==> config.mk <==
export PLATFORM = asap7
export DESIGN_NAME = sprite_drawer
export DESIGN_NICKNAME = d
export VERILOG_FILES = /design/src/rtl/sprite_drawer.sv
export SDC_FILE = /design/constraint.sdc
export NUM_CORES = 2
export LEC_CHECK = 0
export CAP_MARGIN = 15
export CORE_MARGIN = 0.75
export CORE_UTILIZATION = 45
export CORNER = TC
export CTS_CLUSTER_DIAMETER = 8
export CTS_CLUSTER_SIZE = 40
export DETAILED_ROUTE_END_ITERATION = 16
export DONT_BUFFER_PORTS = 1
export PLACE_DENSITY = 0.71
export SETUP_SLACK_MARGIN = 50.0
export SLEW_MARGIN = 20
export SYNTH_ARGS = -nofsm -noshare
export SYNTH_HDL_FRONTEND = slang
export SYNTH_SLANG_ARGS = --single-unit
==> constraint.sdc <==
# times in ps, capacitances in fF
create_clock -name clk -period 630 [get_ports clk]
set_input_delay 94.5 -clock clk [delete_from_list [all_inputs] [get_ports clk]]
set_output_delay 94.5 -clock clk [all_outputs]
set_load 10 [all_outputs]
==> src/rtl/sprite_drawer.sv <==
// CHIP-8 display engine: DXYN XOR sprite draw with collision and 00E0 clear.
// Owns the 64x32 framebuffer and provides a registered row-read port for the scanner.
module sprite_drawer (
    input  logic         clk,
    input  logic         rst_n,
    input  logic         start,
    input  logic         clear,
    input  logic [7:0]   x,
    input  logic [7:0]   y,
    input  logic [3:0]   n,
    input  logic [11:0]  i_addr,
    output logic         mem_rd_req,
    output logic [11:0]  mem_addr,
    output logic [3:0]   mem_read_len,
    input  logic [119:0] mem_data,
    output logic         busy,
    output logic         done,
    output logic         collision,
    input  logic [4:0]   fb_rd_row,
    output logic [63:0]  fb_rd_data
);

    typedef enum logic [2:0] {StIdle, StReq, StLatch, StDraw, StClear, StDone} state_e;

    state_e state_q, state_d;

    logic [5:0]   x0_q;
    logic [4:0]   y0_q;
    logic [3:0]   n_q;
    logic [119:0] buf_q;
    logic [4:0]   cnt_q;
    logic         acc_q;
    logic         coll_q;
    logic         op_draw_q;
    logic         mem_rd_req_q;
    logic [11:0]  mem_addr_q;
    logic [3:0]   mem_len_q;
    logic [63:0]  fb_q [32];
    logic [63:0]  fb_rd_data_q;

    logic [119:0] sprite_sh;
    logic [7:0]   sprite_byte;
    logic [7:0]   byte_rev;
    logic [63:0]  draw_mask;
    logic [63:0]  old_row;
    logic [5:0]   row_sum;
    logic         row_clip;
    logic [4:0]   row_idx;
    logic         unused_bits;

    always_ff @(posedge clk or negedge rst_n) begin
        if (!rst_n) begin
            state_q <= StIdle;
        end else begin
            state_q <= state_d;
        end
    end

    always_comb begin
        state_d = state_q;
        unique case (state_q)
            StIdle: begin
                if (clear) begin
                    state_d = StClear;
                end else if (start) begin
                    state_d = (n == 4'd0) ? StDone : StReq;
                end
            end
            StReq:   state_d = StLatch;
            StLatch: state_d = StDraw;
            StDraw:  if (cnt_q[3:0] == n_q - 4'd1) state_d = StDone;
            StClear: if (cnt_q == 5'd31) state_d = StDone;
            StDone:  state_d = StIdle;
            default: state_d = StIdle;
        endcase
    end

    // Row r lives in byte (n-1-r) of the buffer: the first fetched byte is the most significant.
    always_comb begin
        sprite_sh   = buf_q >> {n_q - 4'd1 - cnt_q[3:0], 3'b000};
        sprite_byte = sprite_sh[7:0];
        byte_rev    = '0;
        for (int k = 0; k < 8; k++) begin
            byte_rev[k] = sprite_byte[7-k];
        end
        // Bits shifted past column 63 fall off: no horizontal wrap.
        draw_mask = {56'd0, byte_rev} << x0_q;
        row_sum   = {1'b0, y0_q} + {2'b00, cnt_q[3:0]};
        row_clip  = row_sum[5];
        row_idx   = row_sum[4:0];
        old_row   = fb_q[row_idx];
    end

    assign unused_bits = ^{x[7:6], y[7:5], sprite_sh[119:8]};

    always_ff @(posedge clk or negedge rst_n) begin
        if (!rst_n) begin
            x0_q      <= '0;
            y0_q      <= '0;
            n_q       <= '0;
            buf_q     <= '0;
            cnt_q     <= '0;
            acc_q     <= 1'b0;
            coll_q    <= 1'b0;
            op_draw_q <= 1'b0;
        end else begin
            case (state_q)
                StIdle: begin
                    if (clear) begin
                        cnt_q     <= '0;
                        op_draw_q <= 1'b0;
                    end else if (start) begin
                        x0_q      <= x[5:0];
                        y0_q      <= y[4:0];
                        n_q       <= n;
                        op_draw_q <= 1'b1;
                        acc_q     <= 1'b0;
                    end
                end
                StLatch: begin
                    buf_q <= mem_data;
                    acc_q <= 1'b0;
                    cnt_q <= '0;
                end
                StDraw: begin
                    cnt_q <= cnt_q + 5'd1;
                    if (!row_clip) acc_q <= acc_q | (|(old_row & draw_mask));
                end
                StClear: cnt_q <= cnt_q + 5'd1;
                StDone:  if (op_draw_q) coll_q <= acc_q;
                default: ;
            endcase
        end
    end

    // mmu request is only ever entered from IDLE, so the live operands are the latched ones.
    always_ff @(posedge clk or negedge rst_n) begin
        if (!rst_n) begin
            mem_rd_req_q <= 1'b0;
            mem_addr_q   <= '0;
            mem_len_q    <= '0;
        end else begin
            mem_rd_req_q <= (state_d == StReq);
            mem_addr_q   <= (state_d == StReq) ? i_addr : 12'd0;
            mem_len_q    <= (state_d == StReq) ? n : 4'd0;
        end
    end

    always_ff @(posedge clk or negedge rst_n) begin
        if (!rst_n) begin
            for (int i = 0; i < 32; i++) begin
                fb_q[i] <= '0;
            end
        end else if (state_q == StDraw && !row_clip) begin
            fb_q[row_idx] <= old_row ^ draw_mask;
        end else if (state_q == StClear) begin
            fb_q[cnt_q] <= '0;
        end
    end

    always_ff @(posedge clk or negedge rst_n) begin
        if (!rst_n) begin
            fb_rd_data_q <= '0;
        end else begin
            fb_rd_data_q <= fb_q[fb_rd_row];
        end
    end

    assign busy         = (state_q != StIdle);
    assign done         = (state_q == StDone);
    assign collision    = coll_q;
    assign mem_rd_req   = mem_rd_req_q;
    assign mem_addr     = mem_addr_q;
    assign mem_read_len = mem_len_q;
    assign fb_rd_data   = fb_rd_data_q;

endmodule

==> run_results.csv <==
group,metric,value,unit
logic_synthesis,dominantRegCellSynth,"DFFASRHQNx1",
clocking,cts-root-buf,"BUFx16f",
finish,final_util,53.10,%
die,initial_core_util,45.12,%
worst_setup_path,worstSetupPathType,"reg2reg",
pwr,p_leak,1916,nW
logic_synthesis,yosysSeqAreaShare,42.53,%
finish,drive_gt1_share,30.47,%
sta,setup_viol,2118,
finish,diodes,0,
sta,finalCriticalPeriod,704.1,ps
logic_synthesis,yosys.cell_types.count,47,
sta,worstMarginPinSlew,305.4,ps
hold_path,min_path_type,"in2reg",
worst_setup_path,arrival,827,ps
run,cap_violations,0,
sta,timing.fmax,1.420,GHz
global_routing,grt_usage,17.81,%
global_routing,grt_pass1_vias,138918,
route,wirelength,73990,µm
die,fp-row-count,248,
logic_synthesis,synth_top_cell_by_area,"DFFASRHQNx1",
die,die_h,68.63,µm
clocking,clockBufferDepth,4,
die,dieArea,4710,µm²
die,ios,245,
sta,slew_violations,0,
placed_design,gp_congestion,0.6494,
global_routing,grt_pass1_wl,99450,µm
finish,instances_no_fill,17846,
route,wl_per_cell,4.146,µm
clocking,tritoncts,"built",
logic_synthesis,syn_inst,14079,
placed_design,io_buffers,0,
logic_synthesis,yosysWarnings,1,
logic_synthesis,synth-seq-cells,2275,
clocking,cts_buffers,160,
global_routing,grt_max_degree,216,
global_routing,grt.overflow.total,0,
run_status,violations,"setup timing",
sta,rsz0062_at_grt,"yes",
clocking,cts_sinks,2275,
logic_synthesis,ys_async_sr_fraction,100.0,%
clocking,clkTransAtPathRegs,22,ps
worst_setup_path,critical_path.startpoint_type,"register",
sta,fin_crit_sh,111.8,%
route,drt-pass1-iter-count,7,
pwr,p_per_area,13220,nW/µm²
route,routed_via_density,9.587,
finish,fin_nets,17141,
route,drt-initial-drc-count,5458,
route,detailroute.via_count,171097,
worst_setup_path,cp-end-kind,"register",
route,drc,0,
placed_design,hpwl,46390,µm
logic_synthesis,synth_area,2028,µm²
placed_design,place_inst,16693,
logic_synthesis,syn_avg_cell_area,0.1440,µm²
finish,fill_cells,21126,
finish,area_growth,17.68,%
pwr,power,31.55,mW
pwr,ir_drop,8767,µV
clocking,clk_latency,137,ps
logic_synthesis,synthTopCellsByArea,"DFFASRHQNx1 (43%), OAI22x1 (15%), OA211x2 (9.2%)",
worst_setup_path,cp.required,753,ps
clocking,h-tree-depth,4,
sta,max_slew_margin,4.558,%
sta,skew,20.21,ps
worst_setup_path,crit_path_max_fanout,76,
sta,hold_viol,0,
die,core_area,4494,µm²
route,postRouteAntennaNets,0,
logic_synthesis,yosys.area.top_type_share,42.53,%
run_status,status,"finished, violations left",
die,dieWidth,68.63,µm
sta,setup_ws,-74.05,ps
-- layer usage --
| layer | GRT usage, % | wire (µm) | part of all wire [%] | vias up |
|---|---|---|---|---|
| M4 | 8.848 | 15540 | 21 | 2019 |
| M5 | 5.060 | 3415 | 4.6 | 139 |
| M3 | 35.11 | 34870 | 47 | 19992 |
| M2 | 38.69 | 19840 | 27 | 95342 |
| M6 | 0.2628 | 266 | 0.36 | 17 |
| M7 | 0.03952 | 65 | 0.088 | - |
| M1 | - | - | - | 53588 |
-- repair_timing --
item                        CTS  global route
setup endpoints to repair  2059          2502
setup buffers                66            59
hold endpoints to repair    241             1
pin swaps                    73            59
hold buffers                640             1
cloned                       29            42
-- cells in the mapped netlist, types with 2 or more instances --
cell type,count
INVx1,1208
AO22x1,9
OAI21x1,253
NOR2x1,255
OR4x1,104
OR2x2,72
AOI211x1,16
NAND3x1,3
BUFx3,81
AO31x2,10
AO21x1,1156
AO221x1,40
BUFx6f,3
BUFx5,2
OAI22x1,2049
XOR2x2,15
AOI21x1,48
OR3x1,128
AND2x2,392
OA211x2,1605
AO211x2,22
OA22x2,6
FAx1,5
AND3x1,141
AND5x1,16
BUFx2,1467
NOR3x1,3
OR5x1,21
BUFx4f,14
AO32x1,14
NAND2x1,1850
XNOR2x1,2
OA221x2,6
AOI221x1,9
BUFx4,4
DFFASRHQNx1,2275
OA21x2,647
XNOR2x2,43
AOI22x1,16
AND4x1,62
-- sequential cells by signal (all words and copies together), names as in the netlist --
register      cells
fb_q           2048
buf_q           120
fb_rd_data       64
mem_addr         12
x0_q              6
cnt_q             5
y0_q              5
mem_read_len      4
n_q               4
state_q           3
acc_q             1
collision         1
mem_rd_req        1
op_draw_q         1
-- power by group --
part	switching, mW	internal, mW
combinational	14.3	9.36
sequential	0.273	2.88
clock	2.04	2.74
total	16.6	15.0
-- worst paths after layout --
path	startpoint	to	slack (ps)	cells after the start
setup reg to reg	cnt_q[0]	acc_q	-74	15
hold / removal	fb_rd_row[4]	fb_rd_data[52]	13	2
hold reg to reg	fb_q[2006]	fb_q[2006]	57	1
max in group asynchronous	rst_n	buf_q[57]	-32	10
min in group asynchronous	rst_n	fb_rd_data[62]	22	4
setup / recovery	cnt_q[0]	acc_q	-74	15
-- cell usage in the layout, fill, tap and decap left out, drive strengths merged, types with 128 or more instances in the layout --
master     synthesis  routed
AO21            1156    1156
OA21             647     647
AND3             142     142
OAI21            253     253
TIEHI              1    2275
DFFASRHQN       2275    2275
NAND2           1851    1851
NOR2             255     255
INV             1208    1263
OA211           1605    1605
AND2             392     393
OAI22           2049    2049
BUF             1572    2204
OR3              128     128
-- stage by stage --
step	TNS (ps)	setup slack (ps)	hold WS (ps)	instance area (µm²)
global placement	-62760	-156.2	56.95	2184
floorplan	-3363	-13.24	54.35	2129
CTS	-40741	-53.37	0.04360	2354
detailed placement	-70183	-153.0	56.86	2187
finish	-78483	-74.05	13.02	2386
global route	-87271	-70.27	3.976	2386
-- area by class of cell --
class	count	area, µm²	area share, %
Timing Repair Buffer	2031	250.2	10.48
Sequential cell	2275	862.4	36.14
Tap cell	746	21.75	0.9116
Clock buffer	173	70.80	2.967
Multi-Input combinational cell	9024	999.9	41.90
Clock inverter	114	28.69	1.202
Inverter	1208	53.16	2.228
Tie cell	2275	99.51	4.170
-- critical path: stages, from the launching register on --
cell and delay, ps:
DFFASRHQNx1 63, BUFx3 28, NOR2x2 13, FAx1 62
BUFx6f 34, INVx4 20, BUFx24 38, OA211x2 83
OA21x2 28, OR4x1 43, OR5x1 55, AND3x1 28
OR4x1 41, OR5x1 50, NOR2x1 29, AOI22x1 14
-- logic make-up (layout without fill, tap and decap cells) --
group | count (synthesis) | after routing | share of synthesized area, %
AO/OA/AOI/OAI | 5909 | 5909 | 35.21
XOR/XNOR | 60 | 60 | 0.4760
adder cells (fa/ha/maj) | 5 | 5 | 0.05033
buffers and inverters | 2780 | 3526 | 8.375
flip-flops | 2275 | 2275 | 42.53
other | 1 | 2275 | 0.002157
AND/OR/NAND/NOR | 3049 | 3050 | 13.36
(Power assumes the default switching activity.)
